File: src/rtl/alu_seq_pkg.sv
// Shared definitions for the ALU operation sequencer: opcode values,
// FSM state encoding and opcode classification helpers.
package alu_seq_pkg;

  localparam logic [3:0] OP_AND  = 4'd0;
  localparam logic [3:0] OP_OR   = 4'd1;
  localparam logic [3:0] OP_NEG  = 4'd2;
  localparam logic [3:0] OP_NOT  = 4'd3;
  localparam logic [3:0] OP_ADD  = 4'd4;
  localparam logic [3:0] OP_SUB  = 4'd5;
  localparam logic [3:0] OP_MUL  = 4'd6;
  localparam logic [3:0] OP_DIV  = 4'd7;
  localparam logic [3:0] OP_SHR  = 4'd8;
  localparam logic [3:0] OP_SHRA = 4'd9;
  localparam logic [3:0] OP_SHL  = 4'd10;
  localparam logic [3:0] OP_ROR  = 4'd11;
  localparam logic [3:0] OP_ROL  = 4'd12;

  typedef enum logic [2:0] {
    S_IDLE,
    S_LOAD_Y,
    S_EXEC,
    S_WB_LO,
    S_WB_HI,
    S_DONE,
    S_ERR
  } state_t;

  // Unary ops take their only operand straight from src_a, skipping Y
  function automatic logic is_unary(input logic [3:0] op);
    return (op == OP_NEG) || (op == OP_NOT);
  endfunction

  // MUL/DIV produce a 64-bit result written back to LO and HI
  function automatic logic is_muldiv(input logic [3:0] op);
    return (op == OP_MUL) || (op == OP_DIV);
  endfunction

  function automatic logic is_legal(input logic [3:0] op);
    return op <= OP_ROL;
  endfunction

endpackage

File: src/rtl/alu_seq_onehot.sv
// 4-bit register index to NREG-wide one-hot enable vector.
// Indices at or above NREG produce an all-zero vector.
module alu_seq_onehot #(
  parameter int NREG = 16
) (
  input  logic [3:0]      idx,
  input  logic            en,
  output logic [NREG-1:0] onehot
);

  genvar gi;
  generate
    for (gi = 0; gi < NREG; gi++) begin : g_bit
      // one comparator per register select line
      assign onehot[gi] = en && (32'(idx) == gi);
    end
  endgenerate

endmodule

File: src/rtl/alu_op_sequencer.sv
// Multi-cycle control FSM sequencing one ALU operation over the shared bus:
// Y load, operand + opcode with Z capture, then write-back to a register or
// LO/HI. All outputs are decoded from registered state (Moore).
// Optional feature macro: ALU_SEQ_STATS_EN adds saturating op_count and
// illegal_count ports.
module alu_op_sequencer
  import alu_seq_pkg::*;
#(
  parameter int NREG          = 16,
  parameter int MULDIV_CYCLES = 1
) (
  input  logic            clock,
  input  logic            clear_n,
  input  logic            start,
  input  logic [3:0]      op,
  input  logic [3:0]      src_a,
  input  logic [3:0]      src_b,
  input  logic [3:0]      dst,
  output logic            busy,
  output logic            done,
  output logic            illegal,
  output logic [NREG-1:0] rout,
  output logic [NREG-1:0] rin,
  output logic            y_in,
  output logic            z_in,
  output logic            z_low_out,
  output logic            z_high_out,
  output logic            lo_in,
  output logic            hi_in,
  output logic [3:0]      alu_op
`ifdef ALU_SEQ_STATS_EN
  ,
  output logic [15:0]     op_count,
  output logic [7:0]      illegal_count
`endif
);

  // EXEC is held for MULDIV_CYCLES cycles; the counter counts down to zero
  localparam logic [3:0] CNT_INIT = 4'(MULDIV_CYCLES - 1);

  state_t     state_reg, state_next;
  logic [3:0] op_reg, op_next;
  logic [3:0] src_a_reg, src_a_next;
  logic [3:0] src_b_reg, src_b_next;
  logic [3:0] dst_reg, dst_next;
  logic [3:0] cnt_reg, cnt_next;

  logic       rout_en;
  logic [3:0] rout_idx;
  logic       rin_en;

  // State and captured request registers
  always_ff @(posedge clock or negedge clear_n) begin
    if (!clear_n) begin
      state_reg <= S_IDLE;
      op_reg    <= '0;
      src_a_reg <= '0;
      src_b_reg <= '0;
      dst_reg   <= '0;
      cnt_reg   <= '0;
    end else begin
      state_reg <= state_next;
      op_reg    <= op_next;
      src_a_reg <= src_a_next;
      src_b_reg <= src_b_next;
      dst_reg   <= dst_next;
      cnt_reg   <= cnt_next;
    end
  end

  // Next-state logic; request fields are captured only on acceptance in IDLE
  always_comb begin
    state_next = state_reg;
    op_next    = op_reg;
    src_a_next = src_a_reg;
    src_b_next = src_b_reg;
    dst_next   = dst_reg;
    cnt_next   = cnt_reg;
    case (state_reg)
      S_IDLE: begin
        if (start) begin
          op_next    = op;
          src_a_next = src_a;
          src_b_next = src_b;
          dst_next   = dst;
          cnt_next   = CNT_INIT;
          if (!is_legal(op))
            state_next = S_ERR;
          else if (is_unary(op))
            state_next = S_EXEC;
          else
            state_next = S_LOAD_Y;
        end
      end
      S_LOAD_Y: state_next = S_EXEC;
      S_EXEC: begin
        if (is_muldiv(op_reg) && (cnt_reg != 4'd0))
          cnt_next = cnt_reg - 4'd1;
        else
          state_next = S_WB_LO;
      end
      S_WB_LO:  state_next = is_muldiv(op_reg) ? S_WB_HI : S_DONE;
      S_WB_HI:  state_next = S_DONE;
      S_DONE:   state_next = S_IDLE;
      S_ERR:    state_next = S_IDLE;
      default:  state_next = S_IDLE;
    endcase
  end

  // Moore output decode from the registered state and captured fields
  always_comb begin
    busy       = (state_reg != S_IDLE);
    done       = 1'b0;
    illegal    = 1'b0;
    y_in       = 1'b0;
    z_in       = 1'b0;
    z_low_out  = 1'b0;
    z_high_out = 1'b0;
    lo_in      = 1'b0;
    hi_in      = 1'b0;
    alu_op     = 4'd0;
    rout_en    = 1'b0;
    rout_idx   = src_a_reg;
    rin_en     = 1'b0;
    case (state_reg)
      S_LOAD_Y: begin
        rout_en = 1'b1;
        y_in    = 1'b1;
      end
      S_EXEC: begin
        rout_en  = 1'b1;
        rout_idx = is_unary(op_reg) ? src_a_reg : src_b_reg;
        alu_op   = op_reg;
        z_in     = !is_muldiv(op_reg) || (cnt_reg == 4'd0);
      end
      S_WB_LO: begin
        z_low_out = 1'b1;
        lo_in     = is_muldiv(op_reg);
        rin_en    = !is_muldiv(op_reg);
      end
      S_WB_HI: begin
        z_high_out = 1'b1;
        hi_in      = 1'b1;
      end
      S_DONE: done = 1'b1;
      S_ERR: begin
        done    = 1'b1;
        illegal = 1'b1;
      end
      default: ;
    endcase
  end

  alu_seq_onehot #(.NREG(NREG)) u_rout_dec (
    .idx    (rout_idx),
    .en     (rout_en),
    .onehot (rout)
  );

  alu_seq_onehot #(.NREG(NREG)) u_rin_dec (
    .idx    (dst_reg),
    .en     (rin_en),
    .onehot (rin)
  );

`ifdef ALU_SEQ_STATS_EN
  logic [15:0] op_count_reg;
  logic [7:0]  illegal_count_reg;

  // Saturating completion counters, one count per done pulse
  always_ff @(posedge clock or negedge clear_n) begin
    if (!clear_n) begin
      op_count_reg      <= '0;
      illegal_count_reg <= '0;
    end else begin
      if ((state_reg == S_DONE) && (op_count_reg != 16'hFFFF))
        op_count_reg <= op_count_reg + 16'd1;
      if ((state_reg == S_ERR) && (illegal_count_reg != 8'hFF))
        illegal_count_reg <= illegal_count_reg + 8'd1;
    end
  end

  assign op_count      = op_count_reg;
  assign illegal_count = illegal_count_reg;
`endif

endmodule

File: config.mk
export PLATFORM = ihp-sg13g2
export DESIGN_NAME = alu_op_sequencer
export DESIGN_NICKNAME = d
export VERILOG_FILES = /design/src/rtl/alu_seq_pkg.sv /design/src/rtl/alu_seq_onehot.sv /design/src/rtl/alu_op_sequencer.sv
export SDC_FILE = /design/constraint.sdc
export NUM_CORES = 1
export LEC_CHECK = 0
export ABC_CLOCK_PERIOD_IN_PS = 1200
export BUFFER_PORTS_ARGS = -buffer_cell sg13g2_buf_4
export CORE_ASPECT_RATIO = 1.4
export CORE_MARGIN = 22
export CORE_UTILIZATION = 40
export DETAILED_ROUTE_END_ITERATION = 10
export PLACE_DENSITY = 0.73
export SKIP_LAST_GASP = 1
export SYNTH_ARGS = -nofsm -noshare
export SYNTH_HDL_FRONTEND = slang
export SYNTH_SLANG_ARGS = --single-unit
File: constraint.sdc
create_clock -name clock -period 1.2 [get_ports clock]
set_input_delay 0.06 -clock clock [delete_from_list [all_inputs] [get_ports clock]]
set_output_delay 0.06 -clock clock [all_outputs]
set_load 0.01 [all_outputs]
==> flow_metrics.env, run 1 <==
export IMPL_status="finished, violations left"
export IMPL_violations="setup timing"
export IMPL_hold_worst_slack_ps=53.4
export IMPL_final_common_cell="buf_4"
export IMPL_nNetsFinal=352
export IMPL_rsz0062_at_grt="true"
export IMPL_cp_arrival_ps=1190
export IMPL_ios=64
export IMPL_diodes=0
export IMPL_dpl_cell_area_sq_mm=0.00416
export IMPL_drc_errors=0
export IMPL_layout_drive_gt1_share_pct=37.3
export IMPL_initial_core_util_pct=41.8
export IMPL_dieArea_sq_mm=0.0181
export IMPL_maxSlewViolCount=0
export IMPL_critPathLaunchType="register"
export IMPL_ys_seq_area_share_pct=34.8
export IMPL_power_leakage_nw=221
export IMPL_grt_pass1_vias=1915
export IMPL_drv_fanout=0
export IMPL_crit_type="register to primary output"
export IMPL_yosysTopAreaCellShare_pct=34.8
export IMPL_io_buffers=63
export IMPL_finalWirelength_mm=8.46
export IMPL_avgSynthCellArea_sq_um=14.4
export IMPL_critical_path_top_delay_family="simple AND/OR/NAND/NOR gates"
export IMPL_drt_iter0_markers=170
export IMPL_cts_sinks=23
export IMPL_setup_viol=14
export IMPL_grt_max_degree=9
export IMPL_synthesis_nets=244
export IMPL_final_cell_mix="66 x buf_4, 31 x buf_1, 22 x o21ai_1"
export IMPL_grt_pass1_wl_mm=12.3
export IMPL_hp_start="src_b[3]"
export IMPL_cp_end_kind="primary output"
export IMPL_layout_min_cycle_time_ps=1250
export IMPL_antenna_left=0
export IMPL_rr_startpoint="state_reg[2]$_DFFE_PN0P_"
export IMPL_r2r_slack_ps=60
export IMPL_period_share_pct=104
export IMPL_rows=27
export IMPL_finalClockSkew_ps=6.47
export IMPL_max_stage_delay_ps=210
export IMPL_gp_congestion=0.522
export IMPL_synth_seq_cells=23
export IMPL_hold_viol_final=0
export IMPL_cp_startpoint="state_reg[2]$_DFFE_PN0P_"
export IMPL_dr_pass1_iters=4
export IMPL_yosysWarnings=1
export IMPL_crit_chain="nand2b_2 > nand2b_2 > buf_2 > or4_1 > a21oi_1 > buf_4"
export IMPL_placed_cells=301
export IMPL_cts_root_buf="buf_4"
export IMPL_num_tap_cells=0
export IMPL_final_util_pct=61.0
export IMPL_critPathCapture="rout[15]"
export IMPL_worstRegToRegCells=6
export IMPL_synthTopCellsByArea="dfrbpq_1 35%, mux2_1 10%, nor2_1 7.0%"
export IMPL_vias=2012
export IMPL_syn_area_sq_mm=0.00324
export IMPL_yosys_cell_types_count=28
export IMPL_worst_pin_slew_ps=224
export IMPL_htreeDepth=2
export IMPL_core_area_sq_mm=0.00774
export IMPL_crit_top_cell="nand2b_2"
export IMPL_vdd_drop_max_uv=10300
export IMPL_reg2reg_to="src_b_reg[2]$_DFFE_PN0P_"
export IMPL_cts_made_buffers=5
export IMPL_clock_latency_ps=200
export IMPL_die_h_um=150
export IMPL_cts_tree="done"
export IMPL_fin_cells=332
export IMPL_dr_wl_metal4_um=260
export IMPL_hpwl_mm=6.46
export IMPL_setup_ws_ps=-49.3
export IMPL_routed_wl_metal3_mm=3.28
export IMPL_clk_pin_slew_ps=50
export IMPL_path_depth=6
export IMPL_avgRoutedWirePerCell_um=25.5
export IMPL_crit_path_max_fanout=5
export IMPL_fmax_mhz=800
export IMPL_ys_flop_type="dfrbpq_1"
export IMPL_crit_required_ps=1140
export IMPL_worstHoldPathType="primary input to register"
export IMPL_relSlewSlack_pct=91.1
export IMPL_maxCapViolations=0
export IMPL_metal2Wirelength_mm=4.90
export IMPL_grt_ovfl_total=0
export IMPL_via_per_inst=6.06
export IMPL_syn_to_final_growth_pct=45.9
export IMPL_yosys_area_top_type="dfrbpq_1"
export IMPL_track_usage_pct=6.19
export IMPL_antenna_found_initial=0
export IMPL_p_per_area_mw_per_mm2=996
export IMPL_die_w_um=120
export IMPL_crit_path_top_delay_cell="or4_1"
export IMPL_final_area_sq_mm=0.00472
export IMPL_path_buf_inv=2
export IMPL_clockBufferDepth=2
export IMPL_syn_inst=225
[synth_stat cells (all sizes together), types with 5 or more instances]
| library cell | count |
|---|---|
| a21oi | 19 |
| and2 | 7 |
| o21ai | 22 |
| or4 | 9 |
| inv | 7 |
| nand3b | 5 |
| nand3 | 10 |
| mux2 | 18 |
| dfrbpq | 23 |
| nand2b | 17 |
| nor4 | 5 |
| buf | 13 |
| nor2 | 31 |
| nand2 | 9 |
| nor3 | 20 |
[timing repair]
item | CTS | global route
endpoints found under the setup margin | 34 | 37
pin swaps | 5 | 15
gates resized for setup | 18 | 35
hold buffers | 0 | 0
setup buffers | 18 | 7
[how the worst min path moves through the flow]
stage	slack, ps	cells after the start	end
after floorplan	160	0	cnt_reg[0]$_DFFE_PN0P_
after global placement	250	2	dst_reg[0]$_DFFE_PN0P_
after detailed placement	250	2	dst_reg[1]$_DFFE_PN0P_
after CTS	50	2	src_a_reg[1]$_DFFE_PN0P_
after global routing	40	2	src_b_reg[1]$_DFFE_PN0P_
final	50	2	src_b_reg[3]$_DFFE_PN0P_
[where the power goes]
| part | internal (mW) | total (mW) | switching (mW) |
|---|---|---|---|
| logic | 1.28 | 2.48 | 1.20 |
| registers | 1.55 | 1.90 | 0.348 |
| clock network | 0.156 | 0.328 | 0.171 |
| total | 2.98 | 4.70 | 1.72 |
[worst register-to-register path: cells and delay by family, from the launching register on]
kind / cells / stage delay, ps
simple gates: 2 / 340
flops: 1 / 200
buf+inv: 3 / 300
mux: 1 / 180
[cell families (layout without fill, tap and decap cells)]
logic type / Yosys count / count (layout) / synth area share (%)
AOI/OAI and AO/OA: 45 / 45 / 13.3
xor gates and xnor gates: 1 / 1 / 0.448
buffers and inverters: 20 / 127 / 7.29
DFF: 23 / 23 / 34.8
muxes: 18 / 18 / 10.1
and+or+nand+nor: 118 / 118 / 34.1
[layout make-up]
class	count	area, sq um
clock inverters	1	5.44
flip-flops and latches	23	1140
fillers	435	3020
multi-input cells	182	2000
clock buffers	5	72.6
inverters	7	38.1
repair buffers	114	1470
[per-stage QoR]
| stage | setup slack [ps] | setup TNS, ps | power, mW |
|---|---|---|---|
| 6_report | -49.3 | -454 | 4.70 |
| 5_1_grt | -118 | -2550 | 4.98 |
| 4_1_cts | -35.0 | -331 | 4.44 |
| 3_5_place_dp | 32.4 | 0 | 3.86 |
| 3_3_place_gp | 66.7 | 0 | 3.83 |
| 2_1_floorplan | 217 | 0 | 3.18 |
[metal layers]
layer   part of all wire [%]  global-route usage (%)
Metal2                    58                    17.4
Metal3                    39                    8.53
Metal4                   3.1                       0
Metal5                 0.095                       0
Note: power is estimated with default switching activity, not from simulation.
==> inputs of run 2 (changes only) <==
--- a/config.mk
+++ b/config.mk
@@ -7,7 +7,7 @@
 export LEC_CHECK = 0
 export ABC_CLOCK_PERIOD_IN_PS = 1200
 export BUFFER_PORTS_ARGS = -buffer_cell sg13g2_buf_4
-export CORE_ASPECT_RATIO = 1.4
+export CORE_ASPECT_RATIO = 0.8
 export CORE_MARGIN = 22
 export CORE_UTILIZATION = 40
 export DETAILED_ROUTE_END_ITERATION = 10
==> run 2 against run 1 <==
  * The flow still finishes with violations (setup timing)
  * Via count up 0.15%
  * Core utilization fell by 0.78 points
  * Flip-flop and latch count unchanged
  * Cell count down 0.90%
  * Worst setup slack got worse by 13 ps
  * Power up 3.9%
  * Fmax decreased by 1.1%
==> flow_metrics.env, run 2 (synthesis gave the netlist of run 1 again) <==
export IMPL_drt_iter0_markers=117
export IMPL_final_util_pct=60.2
export IMPL_finalClockSkew_ps=4.96
export IMPL_diodes=0
export IMPL_grt_max_degree=9
export IMPL_drc_errors=0
export IMPL_die_w_um=145
export IMPL_fillers=419
export IMPL_final_area_sq_mm=0.00480
export IMPL_cp_arrival_ps=1200
export IMPL_io_buffers=63
export IMPL_clock_latency_ps=190
export IMPL_relSlewSlack_pct=90.4
export IMPL_htreeDepth=2
export IMPL_status="finished, violations left"
export IMPL_worst_pin_slew_ps=242
export IMPL_finalWirelength_mm=8.63
export IMPL_grt_pass1_wl_mm=12.4
export IMPL_fin_cells=329
export IMPL_clk_pin_slew_ps=50
export IMPL_cts_hold_buf=0
export IMPL_fmax_mhz=792
export IMPL_crit_required_ps=1140
export IMPL_maxCapViolations=0
export IMPL_worstHoldPathType="primary input to register"
export IMPL_avgRoutedWirePerCell_um=26.2
export IMPL_cts_made_buffers=5
export IMPL_antenna_found_initial=0
export IMPL_gp_congestion=0.521
export IMPL_dieArea_sq_mm=0.0180
export IMPL_pre_cts_ws_ps=83.5
export IMPL_critPathLaunchType="register"
export IMPL_setup_viol=8
export IMPL_die_h_um=124
export IMPL_dpl_cell_area_sq_mm=0.00418
export IMPL_num_tap_cells=0
export IMPL_drv_fanout=0
export IMPL_p_per_area_mw_per_mm2=1020
export IMPL_cts_sinks=23
export IMPL_via_per_inst=6.12
export IMPL_antenna_left=0
export IMPL_crit_path_max_fanout=8
export IMPL_grt_ovfl_total=0
export IMPL_vdd_drop_max_uv=9230
export IMPL_placed_cells=302
export IMPL_rows=21
export IMPL_violations="setup timing"
export IMPL_initial_core_util_pct=40.6
export IMPL_layout_min_cycle_time_ps=1260
export IMPL_r2r_slack_ps=60
export IMPL_vias=2015
export IMPL_maxSlewViolCount=0
export IMPL_hold_worst_slack_ps=55.9
export IMPL_power_leakage_nw=241
export IMPL_layout_drive_gt1_share_pct=38.0
export IMPL_final_common_cell="buf_4"
export IMPL_clockBufferDepth=2
export IMPL_nNetsFinal=349
export IMPL_track_usage_pct=6.06
export IMPL_core_area_sq_mm=0.00796
export IMPL_hpwl_mm=6.43
export IMPL_cp_end_kind="primary output"
export IMPL_final_cell_mix="58 x buf_4, 29 x buf_1, 22 x o21ai_1"
export IMPL_setup_ws_ps=-62.8
export IMPL_period_share_pct=105
export IMPL_rsz0062_at_grt="true"
export IMPL_crit_type="register to primary output"
export IMPL_syn_to_final_growth_pct=48.2
export IMPL_grt_pass1_vias=1900
export IMPL_cts_tree="done"
export IMPL_hold_viol_final=0
export IMPL_dr_pass1_iters=4
export IMPL_ios=64
export IMPL_cts_root_buf="buf_4"
==> run 2: final timing paths <==
path                            cells after the start                startpoint                       end
worst max-delay path                                7  state_reg[2]$_DFFE_PN0P_                   rout[7]
worst min-delay path                                2                  src_a[3]  src_a_reg[3]$_DFFE_PN0P_
worst max register to register                      5  state_reg[0]$_DFFE_PN0P_    dst_reg[1]$_DFFE_PN0P_
worst min register to register                      2    cnt_reg[3]$_DFFE_PN0P_    cnt_reg[3]$_DFFE_PN0P_
max in group asynchronous                           2                   clear_n  state_reg[0]$_DFFE_PN0P_
min in group asynchronous                           1                   clear_n  src_a_reg[0]$_DFFE_PN0P_
==> run 2: layout make-up <==
| class | count | area, sq um | share of cell area [%] |
|---|---|---|---|
| clock buffer | 5 | 72.6 | 1.51 |
| timing repair buffer | 111 | 1540 | 32.1 |
| sequential | 23 | 1140 | 23.7 |
| inverter | 7 | 38.1 | 0.794 |
| multi-input combinational | 182 | 2000 | 41.8 |
| clock inverter | 1 | 5.44 | 0.113 |
==> run 2: metal layers <==
metal   up-vias  global-route usage (%)  routed length, um
Metal1     1024                       -                  -
Metal2      940                    14.6               4450
Metal3       49                    10.1               3860
Metal4        2                   0.104                302
Metal5        -                       0                 22
==> run 2: where the power goes <==
group	internal (mW)	total, mW	switching (mW)
combinational	1.41	2.66	1.25
sequential	1.55	1.90	0.350
clock	0.156	0.328	0.172
total	3.12	4.89	1.77
==> run 2: stage by stage <==
stage / power (mW) / setup TNS [ps]
2_1_floorplan: 3.18 / 0
3_3_place_gp: 3.86 / 0
3_5_place_dp: 3.89 / 0
4_1_cts: 4.35 / -253
5_1_grt: 5.15 / -1510
6_report: 4.89 / -125
==> run 2: what timing repair did <==
action                                  CTS  global route
pin swaps                                 7            33
setup buffers                            14             8
endpoints found under the setup margin   28            32
gates cloned                              0             0
gates resized for setup                  14            51
==> run 2: critical path, cell delays in order, from the launching register on <==
cell	delay, ps
dfrbpq_2	210
nand2b_2	120
nand2b_2	140
buf_8	110
buf_16	80
o21ai_1	150
a21oi_2	110
buf_8	90
==> inputs of run 3 (changes only) <==
--- a/config.mk
+++ b/config.mk
@@ -11,8 +11,9 @@
 export CORE_MARGIN = 22
 export CORE_UTILIZATION = 40
 export DETAILED_ROUTE_END_ITERATION = 10
-export PLACE_DENSITY = 0.73
+export PLACE_DENSITY = 0.76
 export SKIP_LAST_GASP = 1
 export SYNTH_ARGS = -nofsm -noshare
 export SYNTH_HDL_FRONTEND = slang
+export SYNTH_HIERARCHICAL = 1
 export SYNTH_SLANG_ARGS = --single-unit
==> run 3 against run 2 <==
  * The run still ends with setup timing unresolved
  * Non-clock buffer count rose by 4
  * Via count decreased by 16%
  * Global-route usage increased by 0.10 points
  * Sequential share of layout area rose by 2.3 points
  * Power fell by 7.0%
  * Synthesized area down 19%
  * Routed wire length down 8.5%
  * Clock skew up 2.8 ps
  * Clock power increased by 7.6%
  * Critical endpoint is now rout[6]
  * Highest routed layer unchanged
==> flow_metrics.env, run 3 <==
export IMPL_max_stage_delay_ps=210
export IMPL_ios=64
export IMPL_final_cell_mix="56 x buf_4, 32 x buf_1, 22 x dfrbpq_1"
export IMPL_violations="setup timing"
export IMPL_cp_end_kind="primary output"
export IMPL_crit_path_top_delay_cell="mux2_2"
export IMPL_ys_seq_area_share_pct=42.9
export IMPL_routed_wl_metal3_mm=3.32
export IMPL_cts_sinks=23
export IMPL_clock_latency_ps=190
export IMPL_final_area_sq_mm=0.00435
export IMPL_relSlewSlack_pct=87.7
export IMPL_worstHoldPathType="primary input to register"
export IMPL_finalWirelength_mm=7.90
export IMPL_drv_fanout=0
export IMPL_grt_max_degree=9
export IMPL_fin_setup_tns_ps=-6240
export IMPL_synthesis_nets=185
export IMPL_grt_pass1_vias=1603
export IMPL_layout_drive_gt1_share_pct=49.8
export IMPL_crit_top_cell="nand2b_2"
export IMPL_clockBufferDepth=2
export IMPL_ys_flop_type="dfrbpq_1"
export IMPL_critical_path_top_delay_family="simple AND/OR/NAND/NOR gates"
export IMPL_dr_pass1_iters=4
export IMPL_yosys_area_top_type="dfrbpq_1"
export IMPL_rows=18
export IMPL_yosysMostFrequentCell="nor2_1"
export IMPL_yosysTopAreaCellShare_pct=42.9
export IMPL_num_tap_cells=0
export IMPL_die_h_um=116
export IMPL_die_w_um=135
export IMPL_maxCapViolations=0
export IMPL_fin_cells=285
export IMPL_syn_area_sq_mm=0.00263
export IMPL_regArea_sq_mm=0.00113
export IMPL_switching_share_pct=34.7
export IMPL_combPwrFrac_pct=53.7
export IMPL_track_usage_pct=6.16
export IMPL_crit_path_max_fanout=4
export IMPL_path_buf_inv=3
export IMPL_grt_ovfl_total=0
export IMPL_placed_cells=253
export IMPL_core_area_sq_mm=0.00614
export IMPL_htreeDepth=2
export IMPL_maxSlewViolCount=0
export IMPL_avgSynthCellArea_sq_um=15.8
export IMPL_initial_core_util_pct=42.8
export IMPL_cts_made_buffers=5
export IMPL_p_int_mw=2.97
export IMPL_drc_errors=0
export IMPL_clk_pin_slew_ps=50
export IMPL_cts_tree="done"
export IMPL_rsz0062_at_grt="true"
export IMPL_finalClockSkew_ps=7.77
export IMPL_metal2Wirelength_mm=4.11
export IMPL_multi_input_area_sq_mm=0.00158
export IMPL_p_per_area_mw_per_mm2=1040
export IMPL_dr_wl_metal4_um=462
export IMPL_layout_min_cycle_time_ps=1560
export IMPL_cts_hold_buf=0
export IMPL_pre_cts_ws_ps=-31.7
export IMPL_syn_to_final_growth_pct=65.6
export IMPL_yosys_cell_types_count=27
export IMPL_avgRoutedWirePerCell_um=27.7
export IMPL_ys_top_cells_by_count="28 x nor2_1, 23 x dfrbpq_1, 18 x mux2_1"
export IMPL_synth_seq_cells=23
export IMPL_yosysWarnings=5
export IMPL_synthTopCellsByArea="dfrbpq_1 43%, mux2_1 12%, nor2_1 7.7%"
export IMPL_crit_chain="nand2b_2 > nand2b_2 > a21oi_2 > buf_1 > mux2_2 > nand2b_2 > buf_1 > nor2_2 > buf_4"
export IMPL_worst_pin_slew_ps=309
export IMPL_fillers=270
export IMPL_final_common_cell="buf_4"
export IMPL_via_per_inst=5.93
export IMPL_vdd_drop_max_uv=13300
export IMPL_setup_viol=32
export IMPL_pwr_share_seq_pct=38.5
export IMPL_p_switching_mw=1.58
export IMPL_antenna_left=0
export IMPL_cp_arrival_ps=1500
export IMPL_crit_type="register to primary output"
export IMPL_dpl_cell_area_sq_mm=0.00373
export IMPL_period_share_pct=130
export IMPL_hpwl_mm=5.47
export IMPL_fmax_mhz=639
export IMPL_setup_ws_ps=-364
export IMPL_cts_root_buf="buf_4"
export IMPL_vias=1689
export IMPL_power_leakage_nw=157
export IMPL_drt_iter0_markers=100
export IMPL_status="finished, violations left"
export IMPL_critPathLaunchType="register"
export IMPL_diodes=0
export IMPL_nNetsFinal=303
export IMPL_io_buffers=63
export IMPL_power_frac_clock_pct=7.8
export IMPL_crit_required_ps=1140
export IMPL_gp_congestion=0.563
export IMPL_dieArea_sq_mm=0.0157
export IMPL_grt_pass1_wl_mm=10.6
export IMPL_syn_inst=166
export IMPL_antenna_found_initial=0
export IMPL_hold_viol_final=0
## run 3: timing repair
item                       4_1_cts  5_1_grt
setup endpoints to repair       32       33
cloned                           0        0
pin swaps                       18        4
gates resized for setup         41       26
setup buffers                   19        6
## run 3: power groups by stage
| stage | combinational (mW) | sequential [mW] | clock [mW] |
|---|---|---|---|
| floorplan | 1.09 | 1.71 | 0 |
| global placement | 1.79 | 1.74 | 0 |
| detailed placement | 1.82 | 1.74 | 0 |
| CTS | 2.16 | 1.74 | 0.350 |
| global route | 2.60 | 1.79 | 0.390 |
| finish | 2.44 | 1.75 | 0.353 |
## run 3: kinds of logic (layout without fill, tap and decap cells)
kind of cell / after synthesis / in the layout / synth area share, %
simple gates: 95 / 95 / 34.1
buf+inv: 13 / 132 / 3.87
mux: 19 / 19 / 13.2
compound gates: 16 / 16 / 5.94
flops: 23 / 23 / 42.9
## run 3: stage by stage
step	total power, mW	utilization (%)	hold slack, ps
floorplan	2.81	-	157
global placement	3.53	60.8	255
detailed placement	3.56	60.8	255
CTS	4.25	68.4	50.3
global route	4.77	70.9	34.1
finish	4.55	70.9	49.7
## run 3: final timing paths
| path | from | endpoint | slack, ps | cells past startpoint |
|---|---|---|---|---|
| worst max-delay path | state_reg[0]$_DFFE_PN0P_ | rout[6] | -360 | 9 |
| min in group asynchronous | clear_n | op_reg[1]$_DFFE_PN0P_ | 70 | 1 |
| worst min-delay path | src_b[3] | src_b_reg[3]$_DFFE_PN0P_ | 50 | 2 |
| worst max register to register | state_reg[2]$_DFFE_PN0P_ | src_b_reg[2]$_DFFE_PN0P_ | 40 | 5 |
| worst min register to register | cnt_reg[3]$_DFFE_PN0P_ | cnt_reg[3]$_DFFE_PN0P_ | 310 | 2 |
| max in group asynchronous | clear_n | dst_reg[1]$_DFFE_PN0P_ | 840 | 2 |
## run 3: final cells by class
cell class | instances | share of cell area (%)
multi-input cells | 130 | 36.4
clock inverters | 1 | 0.125
inverters | 9 | 1.13
clock buffers | 7 | 2.00
flip-flops and latches | 23 | 25.9
repair buffers | 115 | 34.4
## run 3: routing by layer
layer	global-route usage [%]	share of wire, %	up-vias
Metal2	15.1	52	783
Metal4	0.441	5.9	8
Metal3	9.77	42	68
Metal5	0	0.11	-
Metal1	-	-	830
## run 3: worst register-to-register path: cells and delay by family, from the launching register on
kind,cells,stage delay (ps)
buffers and inverters,2,300
flip-flops,1,220
AND/OR/NAND/NOR,2,330
multiplexers,1,180
